==> config.mk <==
export PLATFORM = ihp-sg13g2
export DESIGN_NAME = input_debouncer
export DESIGN_NICKNAME = d
export VERILOG_FILES = /design/src/rtl/input_debouncer.sv
export SDC_FILE = /design/constraint.sdc
export NUM_CORES = 1
export LEC_CHECK = 0
export ABC_CLOCK_PERIOD_IN_PS = 1500
export BUFFER_PORTS_ARGS = -buffer_cell sg13g2_buf_2
export CAP_MARGIN = 20
export CORE_MARGIN = 35
export CORE_UTILIZATION = 40
export CTS_CLUSTER_DIAMETER = 150
export DETAILED_ROUTE_END_ITERATION = 10
export GPL_TIMING_DRIVEN = 1
export PLACE_DENSITY = 0.66
export SKIP_LAST_GASP = 1
export SLEW_MARGIN = 5
export SYNTH_ARGS = -nofsm -noshare
export SYNTH_HDL_FRONTEND = slang
export SYNTH_SLANG_ARGS = --single-unit
export TNS_END_PERCENT = 1
==> constraint.sdc <==
create_clock -name clk -period 1.5 [get_ports clk]
set_clock_uncertainty 0.2 [all_clocks]
set_input_delay 0.225 -clock clk [delete_from_list [all_inputs] [get_ports clk]]
set_output_delay 0.225 -clock clk [all_outputs]
set_load 0.05 [all_outputs]
==> src/rtl/input_debouncer.sv <==
// input_debouncer: two-flop synchroniser followed by a four-state qualification
// FSM. The output follows the synchronised input only after the new level has
// been seen on STABLE_CNT+1 consecutive cycles: the entry cycle plus STABLE_CNT
// counted cycles. A check that is abandoned before completion raises a
// one-cycle bounce pulse.
module input_debouncer #(
  parameter int STABLE_CNT = 1000,
  parameter int CNT_W      = 16
) (
  input  logic clk,
  input  logic rst,
  input  logic in,
  output logic out,
  output logic busy,
  output logic bounce
);

  // Elaboration-time guard: the counter must be able to reach STABLE_CNT-1.
  generate
    if (STABLE_CNT < 1 || (64'd1 << CNT_W) < 64'(STABLE_CNT)) begin : g_bad_param
      $error("input_debouncer: STABLE_CNT must be in 1 .. 2**CNT_W");
    end
  endgenerate

  typedef enum logic [1:0] {
    LO     = 2'd0,
    CHK_HI = 2'd1,
    HI     = 2'd2,
    CHK_LO = 2'd3
  } state_t;

  // Last count value before a qualification completes.
  localparam logic [CNT_W-1:0] CNT_LAST = CNT_W'(STABLE_CNT - 1);

  logic             s0_reg;
  logic             s1_reg;
  state_t           state_reg;
  state_t           state_next;
  logic [CNT_W-1:0] cnt_reg;
  logic [CNT_W-1:0] cnt_next;
  logic             out_reg;
  logic             out_next;
  logic             bounce_reg;
  logic             bounce_next;

  // State register, synchroniser and registered outputs.
  // Reset discards any check in progress without producing a bounce pulse.
  always_ff @(posedge clk) begin
    if (rst) begin
      s0_reg     <= 1'b0;
      s1_reg     <= 1'b0;
      state_reg  <= LO;
      cnt_reg    <= '0;
      out_reg    <= 1'b0;
      bounce_reg <= 1'b0;
    end else begin
      s0_reg     <= in;
      s1_reg     <= s0_reg;
      state_reg  <= state_next;
      cnt_reg    <= cnt_next;
      out_reg    <= out_next;
      bounce_reg <= bounce_next;
    end
  end

  // Next-state logic. An abort is checked before completion, so a level that
  // drops back on the final counted cycle is still rejected.
  always_comb begin
    state_next  = state_reg;
    cnt_next    = cnt_reg;
    out_next    = out_reg;
    bounce_next = 1'b0;
    unique case (state_reg)
      LO: begin
        if (s1_reg) begin
          state_next = CHK_HI;
          cnt_next   = '0;
        end
      end
      CHK_HI: begin
        if (!s1_reg) begin
          state_next  = LO;
          bounce_next = 1'b1;
          cnt_next    = '0;
        end else if (cnt_reg == CNT_LAST) begin
          state_next = HI;
          out_next   = 1'b1;
          cnt_next   = '0;
        end else begin
          cnt_next = cnt_reg + 1'b1;
        end
      end
      HI: begin
        if (!s1_reg) begin
          state_next = CHK_LO;
          cnt_next   = '0;
        end
      end
      CHK_LO: begin
        if (s1_reg) begin
          state_next  = HI;
          bounce_next = 1'b1;
          cnt_next    = '0;
        end else if (cnt_reg == CNT_LAST) begin
          state_next = LO;
          out_next   = 1'b0;
          cnt_next   = '0;
        end else begin
          cnt_next = cnt_reg + 1'b1;
        end
      end
      default: begin
        state_next = LO;
        cnt_next   = '0;
      end
    endcase
  end

  // Output decode: busy comes straight from the registered state, so it is
  // glitch-free; out and bounce are registered.
  always_comb begin
    busy   = (state_reg == CHK_HI) || (state_reg == CHK_LO);
    out    = out_reg;
    bounce = bounce_reg;
  end

endmodule

Yosys cells after proc, flatten, opt, wreduce, memory -nomap -nowiden
Index checks and enable logic that the tools add are counted.
{"block": "totals", "reg_bits": 22, "latch_bits": 0, "ram_bits": 0, "romBits": 0, "mem_count": 0}
{"block": "op_classes", "add_sub_neg": 1, "n_mul": 0, "div_mod_pow": 0, "order_cmp": 0, "eq_ne": 12, "shifts": 0, "n_mux": 21, "bitwise_logic": 0, "n_reduce_logical": 6}
{"cell": "2-to-1 mux 16 bit", "n": 5}
{"cell": "one-hot mux 16 bit (4 select lines)", "n": 1}
{"cell": "adder 16 x 1 -> 16 bit (second input constant)", "n": 1}
{"cell": "== test 16 x 10 -> 1 bit (second input constant)", "n": 1}
{"cell": "2-to-1 mux 2 bit", "n": 6}
{"cell": "!= test 2 bit (second input constant)", "n": 6}
{"cell": "one-hot mux 2 bit (4 select lines)", "n": 1}
{"cell": "2-to-1 mux 1 bit", "n": 6}
{"cell": "!= test 3 bit (second input constant)", "n": 2}
{"cell": "AND reduction 5 bit", "n": 1}
{"cell": "== test 2 bit (second input constant)", "n": 2}
{"cell": "one-hot mux 1 bit (2 select lines)", "n": 2}
{"cell": "AND reduction 4 bit", "n": 1}
{"cell": "== test 2 x 1 -> 1 bit (second input constant)", "n": 1}
{"cell": "zero test 2 bit", "n": 1}
{"cell": "AND reduction 2 bit", "n": 1}
{"cell": "nonzero test 2 bit", "n": 1}
{"cell": "logical OR 1 bit", "n": 1}

Longest topological paths before layout
Gate-level depths: netlist of run 1.
{"block": "depth", "ltp_word": 4, "depth_mapped": 6, "ltp_nobuf": 5}

Worst setup path before layout of run 1
Ideal clock, no wire load.
{"block": "synth_timing", "path_type": "reg2reg", "from": "register state_reg[0]", "to": "register out_reg, in the netlist out", "setup_ns": 0.126, "t_arrival_ns": 0.969, "t_required_ns": 1.174, "slack_ns": 0.205, "path_stages_with_launch": 5, "n_path_buf": 0, "synth_period_minus_slack_ns": 1.295, "path_cell_list": "dfrbpq_1 > nand3b_1 > nor4_1 > mux2_1 > a21oi_1"}
{"block": "synth_via", "elab_chain_cells": 3, "elab_cells_between_ends": 9, "classes_between": "6 x eq/ne; 1 x mux; 2 x reduce/logical"}
{"item": "start, declared", "line": "37", "source": "state_t state_reg;"}
{"item": "start signal, assigned", "line": "59", "source": "state_reg <= state_next;"}
{"item": "== test 2 bit / == test 2 x 1 -> 1 bit (equally long branches)", "line": "73", "source": "unique case (state_reg)"}
{"item": "!= test 2 bit (no line) / nonzero test 2 bit (equally long branches)"}
{"item": "AND reduction 5 bit (no line)"}
{"item": "end signal, assigned", "line": "61", "source": "out_reg <= out_next;"}
{"item": "end, declared", "line": "41", "source": "logic out_reg;"}
Several ways; a longest one is shown, not always the timed one.
A chain may end at the register's enable or synchronous reset.

Final worst setup path of run 1
{"block": "layout_timing", "from": "register cnt_reg[3]", "to": "register cnt_reg[15]"}
{"block": "layout_via", "elab_chain_cells": 4, "elab_cells_between_ends": 6, "classes_between": "1 x add/sub; 1 x eq/ne; 4 x mux"}
{"item": "start, declared", "line": "39", "source": "logic [CNT_W-1:0] cnt_reg;"}
{"item": "start signal, assigned", "line": "60", "source": "cnt_reg <= cnt_next;"}
{"item": "adder 16 x 1 -> 16 bit / == test 16 x 10 -> 1 bit (equally long branches)"}
{"item": "2-to-1 mux 16 bit *", "line": "85, 104"}
{"item": "2-to-1 mux 16 bit, on equally long branches", "line": "100, 81"}
{"item": "one-hot mux 16 bit (4 select lines) *", "line": "73"}
Every way passes the cells marked *; elsewhere a longest branch is shown, timed or not.

==> impl_metrics.py, run 1 <==
metrics = {
    "drt": {
        "totalWireLength_um": 3410,
        "metal2_length_um": 1840,
        "dr.pass1.iters": 4,
        "dr_wl_metal3_um": 1530,
        "dr_wl_metal4_um": 36,
        "route.detailed.drc": 0,
        "drtIter0Drc": 33,
        "wl_per_cell_um": 20.2,
        "ant_nets": 0,
        "post_drt_via_cell_ratio": 5.66,
        "vias": 957,
    },
    "floorplan": {
        "initial_core_util": 0.432,
        "die-area_sq_um": 20500,
        "rows": 18,
        "n_tap_cell": 0,
        "ioPinCount": 6,
        "core_sq_um": 4960,
        "die_w_um": 143,
        "die_height_um": 143,
    },
    "critical_path": {
        "r2r_start": "cnt_reg[3]",
        "worstPathArrival_ns": 1.25,
        "end_kind": "flop",
        "critPathCapture": "cnt_reg[15]",
        "r2r_cells": 5,
        "path_class": "reg2reg",
        "crit_slowest_cell": "nor4_1",
        "critPathMaxStageDelay_ns": 0.29,
        "crit_top_cell": "a21oi_1",
        "path_cells": "nand3_1 > nor4_1 > a21oi_1 > o21ai_1 > a21oi_1",
        "startpoint": "cnt_reg[3]",
        "start_kind": "flop",
        "worstReg2RegEnd": "cnt_reg[15]",
        "cp_max_fo": 6,
        "crit_required_ns": 1.37,
        "rrSetupSlack_ns": 0.12,
    },
    "global_route": {
        "grt_antenna_before_repair": 0,
        "grt_pass1_vias": 981,
        "gr-total-overflow": 0,
        "grt_pass1_wl_um": 5750,
        "grtUsageTotal": 0.0245,
        "grt_max_degree": 9,
    },
    "logic_synthesis": {
        "netlist_area_sq_um": 2140,
        "synth-xor-area-share": 0.108,
        "synthTopCellsByArea": "dfrbpq_1 50%, nor2_1 5.8%, xnor2_1 5.4%",
        "yosysUniqueCellTypes": 25,
        "ys_ff_latch": 22,
        "synth_top_area_share": 0.503,
        "synth-compound-area-share": 0.0549,
        "avgSynthCellArea_sq_um": 16.9,
        "syn_inst": 127,
        "yosysWarnings": 1,
        "seq_area_frac_synth": 0.503,
        "yosys.area_share.simple": 0.278,
        "synth_largest_area_cell": "dfrbpq_1",
        "synth_comb_area_leader": "simple AND/OR/NAND/NOR gates",
        "synth.area.mux_share": 0.0169,
    },
    "finish": {
        "drive_gt1_frac": 0.0828,
        "final_cell_mix": "22 x dfrbpq_1, 22 x tiehi, 17 x nor2_1",
        "largest_register_ffs": 16,
        "fin_cells": 169,
        "syn2layout_area_growth_pct": 16.2,
        "utilization": 0.502,
        "nNetsFinal": 172,
        "n_antenna_cell": 0,
    },
    "power_and_ir_drop": {
        "p_leak_nw": 160,
        "power.total_mw": 1.10,
        "powerDensity_nw_per_um2": 441,
        "ir_worst_vdd_mv": 3.49,
    },
    "timing": {
        "fin_hold_ws_ns": 0.0152,
        "rsz0062_at_grt": "false",
        "tns_ns": 0,
        "report.final.slew_viol_count": 0,
        "drv_fanout": 0,
        "worst_pin_slew_ns": 0.255,
        "final.min_clock_period_ns": 1.38,
        "setup_viol_count_final": 0,
        "hold_violations": 0,
        "fmax_mhz": 726,
        "max_slew_margin": 0.898,
        "period_share": 0.918,
    },
    "clock_network": {
        "cts.path.max_buffers": 2,
        "cts.sinks": 22,
        "root_buffer": "buf_4",
        "numCtsBuffers": 5,
        "htreeDepth": 2,
        "cts_tree": "done",
        "post_cts_resized": 0,
        "clk_latency_ns": 0.19,
        "clk_pin_slew_ns": 0.05,
    },
    "run": {
        "maxCapViolations": 0,
    },
    "placement": {
        "gp_congestion": 0.469,
        "placed_cells": 160,
        "hpwlAfterDp_um": 2640,
        "io_buffers": 5,
    },
    "min_path": {
        "hold_class": "in2reg",
    },
    "run_status": {
        "outcome": "completed",
    },
}
[cell families (layout without fill, tap and decap cells)]
family                    count (synthesis)  count (layout)
and+or+nand+nor                          64              64
DFF                                      22              22
xor gates and xnor gates                 16              16
AOI/OAI and AO/OA                        12              12
buffers and inverters                    10              31
muxes                                     2               2
other                                     1              22
[stage by stage]
step,worst slack (ns),cell area (sq um)
3_3_place_gp,0.0906,2380
5_1_grt,0.0231,2490
6_report,0.122,2490
2_1_floorplan,0.205,2300
4_1_cts,0.0323,2480
3_5_place_dp,0.0658,2380
[how the worst min path moves through the flow]
stage | from | to | slack [ns] | depth (start not counted)
2_1_floorplan | s0_reg | s1_reg | 0.05 | 1
3_3_place_gp | s0_reg | s1_reg | 0.05 | 1
3_5_place_dp | s0_reg | s1_reg | 0.05 | 1
4_1_cts | rst | state_reg[1] | 0.008 | 2
5_1_grt | rst | state_reg[1] | 0.005 | 2
6_report | rst | state_reg[1] | 0.02 | 2
[critical path: cells and delay by family, from the launching register on]
family	cells	cell delay, ns
AO/OA/AOI/OAI	3	0.33
flip-flops	1	0.25
AND/OR/NAND/NOR	2	0.49
[synthesized netlist by cell type (all sizes together)]
library cell  number
a22oi              5
and3               1
o21ai              2
mux2               2
dfrbpq            22
inv                7
nand3              9
tiehi              1
nand3b             1
or4                2
nor2b              7
a21oi              5
nand4              5
nand2              7
buf                3
xor2               8
xnor2              8
nor3               2
and2               4
nor2              17
nor4               8
nand2b             1
[where the power goes]
group / switching (mW) / internal [mW]
sequential: 0.00329 / 0.798
clock: 0.129 / 0.127
combinational: 0.0284 / 0.0132
[timing repair]
item / 4_1_cts / 5_1_grt
hold endpoints to repair: 1 / 0
setup buffers: 0 / 1
endpoints found under the setup margin: 0 / 7
hold buffers: 1 / 0
[layout make-up]
cell class,count,area [sq um]
multi-input cells,94,982
repair buffers,17,149
clock inverters,2,10.9
tie cells,22,160
clock buffers,5,72.6
inverters,7,39.9
fillers,299,2470
flip-flops and latches,22,1080
[routing by layer]
metal,track usage,share of wire,vias to the layer above
Metal1,-,-,518
Metal2,0.0576,0.54,428
Metal3,0.0417,0.45,11
Metal4,0,0.011,0
Metal5,0,0,-
No activity file was read; power rests on OpenSTA's default activity.
==> run 2: changes to the inputs <==
--- a/config.mk
+++ b/config.mk
@@ -8,12 +8,13 @@
 export ABC_CLOCK_PERIOD_IN_PS = 1500
 export BUFFER_PORTS_ARGS = -buffer_cell sg13g2_buf_2
 export CAP_MARGIN = 20
-export CORE_MARGIN = 35
-export CORE_UTILIZATION = 40
+export CORE_AREA = 35 35 98 101
 export CTS_CLUSTER_DIAMETER = 150
+export CTS_CLUSTER_SIZE = 8
 export DETAILED_ROUTE_END_ITERATION = 10
+export DIE_AREA = 0 0 133 136
 export GPL_TIMING_DRIVEN = 1
-export PLACE_DENSITY = 0.66
+export PLACE_DENSITY = 0.84
 export SKIP_LAST_GASP = 1
 export SLEW_MARGIN = 5
 export SYNTH_ARGS = -nofsm -noshare
==> run 2 against run 1 <==
Hold slack improved by 0.050 ns. Largest power group unchanged. Critical path depth did not move. Highest routed layer is now Metal5. Sequential share of layout area rose by 0.19 points. Core utilization rose by 15 points. Setup slack got worse by 0.080 ns. Flip-flop and latch count did not move. Die area fell by 12%. Combinational power rose by 4.8%. Register-to-register slack got worse by 0.08 ns. Final area fell by 0.44%. Clock power fell by 25%. Maximum frequency fell by 5.5%.
==> impl_metrics.py, run 2 (synthesis results as in run 1) <==
metrics = {
    "drt": {
        "dr_wl_metal3_um": 1430,
        "dr.pass1.iters": 4,
        "ant_nets": 0,
        "dr_wl_metal4_um": 83,
        "wl_per_cell_um": 21.3,
        "vias": 1006,
        "totalWireLength_um": 3610,
        "route.detailed.drc": 0,
        "post_drt_via_cell_ratio": 5.92,
        "drtIter0Drc": 55,
        "metal2_length_um": 2090,
    },
    "clock_network": {
        "root_buffer": "buf_2",
        "cts.path.max_buffers": 2,
        "post_cts_resized": 0,
        "htreeDepth": 2,
        "clk_pin_slew_ns": 0.06,
        "clk_latency_ns": 0.20,
        "cts.sinks": 22,
        "cts_tree": "done",
        "numCtsBuffers": 5,
    },
    "critical_path": {
        "crit_required_ns": 1.38,
        "worstPathArrival_ns": 1.34,
        "rrSetupSlack_ns": 0.04,
        "path_class": "reg2reg",
        "end_kind": "flop",
        "start_kind": "flop",
        "cp_max_fo": 4,
    },
    "floorplan": {
        "die_height_um": 136,
        "ioPinCount": 6,
        "initial_core_util": 0.564,
        "core_sq_um": 3800,
        "rows": 16,
        "die_w_um": 133,
        "n_tap_cell": 0,
        "die-area_sq_um": 18100,
    },
    "finish": {
        "utilization": 0.652,
        "largest_register_ffs": 16,
        "n_antenna_cell": 0,
        "fin_cells": 170,
        "syn2layout_area_growth_pct": 15.7,
        "drive_gt1_frac": 0.0824,
        "final_cell_mix": "22 x dfrbpq_1, 22 x tiehi, 17 x nor2_1",
        "nNetsFinal": 173,
    },
    "timing": {
        "final.min_clock_period_ns": 1.46,
        "setup_viol_count_final": 0,
        "fmax_mhz": 686,
        "max_slew_margin": 0.896,
        "tns_ns": 0,
        "period_share": 0.972,
        "report.final.slew_viol_count": 0,
        "drv_fanout": 0,
        "rsz0062_at_grt": "true",
        "worst_pin_slew_ns": 0.260,
        "hold_violations": 0,
    },
    "power_and_ir_drop": {
        "power.total_mw": 1.03,
        "powerDensity_nw_per_um2": 416,
        "ir_worst_vdd_mv": 3.84,
        "p_leak_nw": 89.6,
    },
    "placement": {
        "placed_cells": 158,
        "hpwlAfterDp_um": 2810,
        "gp_congestion": 0.461,
        "io_buffers": 5,
    },
    "global_route": {
        "grt_pass1_vias": 956,
        "grt_pass1_wl_um": 5770,
        "gr-total-overflow": 0,
        "grt_max_degree": 9,
        "grt_antenna_before_repair": 0,
        "grtUsageTotal": 0.0282,
    },
    "min_path": {
        "hold_class": "reg2reg",
    },
    "run_status": {
        "outcome": "completed",
    },
    "run": {
        "maxCapViolations": 0,
    },
}
## run 2: cell types whose count changed in the layout (fill, tap and decap cells not counted), sizes merged
cell / delta
dlygate4sd3: +1
## run 2: timing repair
action                                  CTS  global route
endpoints found under the setup margin    0             5
hold buffers                              1             1
setup buffers                             0             3
hold endpoints to repair                  1             2
## run 2: layout make-up
class	instances	area, sq um
clock buffers	5	45.4
fillers	207	1320
repair buffers	18	165
multi-input cells	94	982
tie cells	22	160
flip-flops and latches	22	1080
inverters	7	39.9
clock inverters	2	10.9
## run 2: where the power goes
part	switching [mW]	total [mW]	internal, mW
sequential	0.00324	0.797	0.793
clock	0.121	0.192	0.0706
combinational	0.0295	0.0436	0.0140
## run 2: final timing paths
path               start     end  cells past startpoint
max reg2reg  cnt_reg[15]     out                      5
min               s0_reg  s1_reg                      1
min reg2reg       s0_reg  s1_reg                      1
max          cnt_reg[15]     out                      5
## run 2: per-layer routing
layer | share of wire | GRT usage | vias up
Metal5 | 0.0042 | 0 | -
Metal4 | 0.023 | 0 | 2
Metal1 | - | - | 521
Metal2 | 0.58 | 0.0740 | 456
Metal3 | 0.39 | 0.0424 | 27
## run 2: through the flow
stage / setup slack (ns) / hold WS, ns / instance area (sq um)
after floorplan: 0.205 / 0.0464 / 2300
after global placement: 0.147 / 0.0484 / 2360
after detailed placement: 0.0581 / 0.0494 / 2360
after CTS: 0.0254 / 0.00136 / 2430
after global routing: -0.0504 / 0.0890 / 2480
final: 0.0425 / 0.0654 / 2480
## run 2: worst max-delay path, cell delays in order, from the launching register on
cell	delay, ns
dfrbpq_1	0.22
nor4_1	0.24
nand3b_1	0.18
nor4_1	0.22
mux2_1	0.21
a21oi_1	0.07
==> run 3: changes to the inputs <==
--- a/config.mk
+++ b/config.mk
@@ -8,13 +8,14 @@
 export ABC_CLOCK_PERIOD_IN_PS = 1500
 export BUFFER_PORTS_ARGS = -buffer_cell sg13g2_buf_2
 export CAP_MARGIN = 20
-export CORE_AREA = 35 35 98 101
+export CORE_MARGIN = 35
+export CORE_UTILIZATION = 35
 export CTS_CLUSTER_DIAMETER = 150
 export CTS_CLUSTER_SIZE = 8
 export DETAILED_ROUTE_END_ITERATION = 10
-export DIE_AREA = 0 0 133 136
 export GPL_TIMING_DRIVEN = 1
-export PLACE_DENSITY = 0.84
+export PLACE_DENSITY = 0.6
+export RECOVER_POWER = 50
 export SKIP_LAST_GASP = 1
 export SLEW_MARGIN = 5
 export SYNTH_ARGS = -nofsm -noshare
==> run 3 against run 2 <==
Flip-flop and latch count unchanged. Critical path type unchanged. First-iteration DRC count increased by 13%. Wire length decreased by 3.7%. Count of clock-buffer cells in the layout unchanged. Setup slack improved by 0.067 ns. Final area increased by 1.2%. Register-to-register slack improved by 0.07 ns. Maximum frequency increased by 4.8%. Core utilization decreased by 21 points. Die area increased by 22%. Hold slack improved by 0.0013 ns.
==> impl_metrics.py, run 3 (synthesis results as in run 1) <==
metrics = {
    "placement": {
        "hpwlAfterDp_um": 2640,
        "gp_congestion": 0.467,
        "place_ws_ns": 0.122,
        "io_buffers": 5,
    },
    "floorplan": {
        "ioPinCount": 6,
        "initial_core_util": 0.382,
        "die_height_um": 148,
        "die-area_sq_um": 22000,
        "rows": 19,
        "die_w_um": 148,
        "n_tap_cell": 0,
        "core_sq_um": 5620,
    },
    "power_and_ir_drop": {
        "powerDensity_nw_per_um2": 441,
        "p_leak_nw": 198,
        "ir_worst_vdd_mv": 3.61,
        "combPwrFrac": 0.039,
        "power.share.clock": 0.237,
        "p_int_mw": 0.939,
        "power_switching_mw": 0.167,
        "p_seq_frac": 0.724,
        "swShare": 0.151,
    },
    "drt": {
        "post_drt_via_cell_ratio": 5.56,
        "route.detailed.drc": 0,
        "ant_nets": 0,
        "dr.pass1.iters": 4,
        "totalWireLength_um": 3480,
        "wl_per_cell_um": 20.2,
        "vias": 956,
        "drtIter0Drc": 62,
    },
    "clock_network": {
        "cts_tree": "done",
        "clk_latency_ns": 0.19,
        "cts.sinks": 22,
        "clk_pin_slew_ns": 0.04,
        "cts.path.max_buffers": 2,
        "cts_setup_buffers": 0,
        "htreeDepth": 2,
        "numCtsBuffers": 5,
        "root_buffer": "buf_4",
    },
    "timing": {
        "fin_hold_ws_ns": 0.0667,
        "max_slew_margin": 0.896,
        "rsz0062_at_grt": "false",
        "hold_violations": 0,
        "tns_ns": 0,
        "setup_viol_count_final": 0,
        "worst_pin_slew_ns": 0.262,
        "report.final.slew_viol_count": 0,
        "fmax_mhz": 719,
        "final.min_clock_period_ns": 1.39,
        "drv_fanout": 0,
        "period_share": 0.927,
        "setup_slack_ns": 0.109,
    },
    "finish": {
        "nNetsFinal": 175,
        "drive_gt1_frac": 0.0581,
        "final_cell_mix": "22 x dfrbpq_1, 22 x tiehi, 17 x nor2_1",
        "syn2layout_area_growth_pct": 17.0,
        "largest_register_ffs": 16,
        "n_antenna_cell": 0,
        "utilization": 0.447,
        "fillerInstances": 356,
    },
    "global_route": {
        "grt_pass1_vias": 1018,
        "grt.busiest_layer": "Metal2",
        "grt_pass1_wl_um": 5800,
        "grt_use_metal4": 0,
        "grtUsageTotal": 0.0230,
        "grt_util_metal2": 0.0533,
        "grt_antenna_before_repair": 0,
        "gr-total-overflow": 0,
        "grt_max_degree": 9,
        "use_metal3": 0.0400,
    },
    "run_status": {
        "outcome": "completed",
    },
    "critical_path": {
        "r2r_cells": 5,
        "start_kind": "flop",
        "crit_required_ns": 1.37,
        "crit_slowest_cell": "nor4_1",
        "critPathMaxStageDelay_ns": 0.30,
        "worstPathArrival_ns": 1.26,
        "path_cells": "nand3_1 > nor4_1 > a21oi_1 > o21ai_1 > a21oi_1",
        "path_class": "reg2reg",
        "cp_max_fo": 6,
        "end_kind": "flop",
        "crit_top_cell": "a21oi_1",
    },
    "min_path": {
        "whs_path_depth": 1,
        "hold_class": "reg2reg",
    },
    "run": {
        "maxCapViolations": 0,
    },
}
-- run 3: changes by cell type in the layout (fill, tap and decap cells not counted), sizes merged --
cell / previous run / this run
buf: 21 / 23
-- run 3: final timing paths --
| kind | end | start | slack, ns |
|---|---|---|---|
| worst min-delay path | s1_reg | s0_reg | 0.07 |
| worst max-delay path | cnt_reg[15] | cnt_reg[4] | 0.11 |
| worst min register to register | s1_reg | s0_reg | 0.07 |
| worst max register to register | cnt_reg[15] | cnt_reg[4] | 0.11 |
-- run 3: stage by stage --
| step | std cells | area [sq um] | total power [mW] |
|---|---|---|---|
| after global routing | 172 | 2510 | 1.14 |
| final | 172 | 2510 | 1.11 |
| after detailed placement | 163 | 2400 | 0.853 |
| after floorplan | 148 | 2300 | 0.840 |
| after global placement | 163 | 2400 | 0.852 |
| after CTS | 172 | 2510 | 1.12 |
-- run 3: critical path: cells and delay by family, from the launching register on --
| kind | cells | cell delay [ns] |
|---|---|---|
| simple gates | 2 | 0.52 |
| flops | 1 | 0.23 |
| compound gates | 3 | 0.32 |
-- run 3: what timing repair did --
action	4_1_cts	5_1_grt
endpoints found under the setup margin	0	2
hold buffers	2	0
endpoints found under the hold margin	2	0
resized for setup	0	1
-- run 3: cell type report --
| class | count | area, sq um | share of cell area |
|---|---|---|---|
| Clock buffer | 5 | 72.6 | 0.0289 |
| Clock inverter | 2 | 10.9 | 0.00434 |
| Inverter | 7 | 39.9 | 0.0159 |
| Multi-Input combinational cell | 94 | 982 | 0.391 |
| Sequential cell | 22 | 1080 | 0.429 |
| Tie cell | 22 | 160 | 0.0636 |
| Timing Repair Buffer | 20 | 167 | 0.0665 |
-- run 3: power groups by stage --
| stage | registers (mW) | clock network [mW] | logic (mW) |
|---|---|---|---|
| final | 0.801 | 0.262 | 0.0434 |
| after global routing | 0.800 | 0.291 | 0.0480 |
| after CTS | 0.801 | 0.272 | 0.0445 |
| after detailed placement | 0.812 | 0 | 0.0412 |
| after global placement | 0.812 | 0 | 0.0408 |
| after floorplan | 0.817 | 0 | 0.0234 |
-- run 3: metal layers --
layer   share of wire  routed length [um]  up-vias
Metal2           0.52                1830      425
Metal3           0.47                1630        9
Metal1              -                   -      522
Metal5              0                   0        -
Metal4         0.0075                  26        0
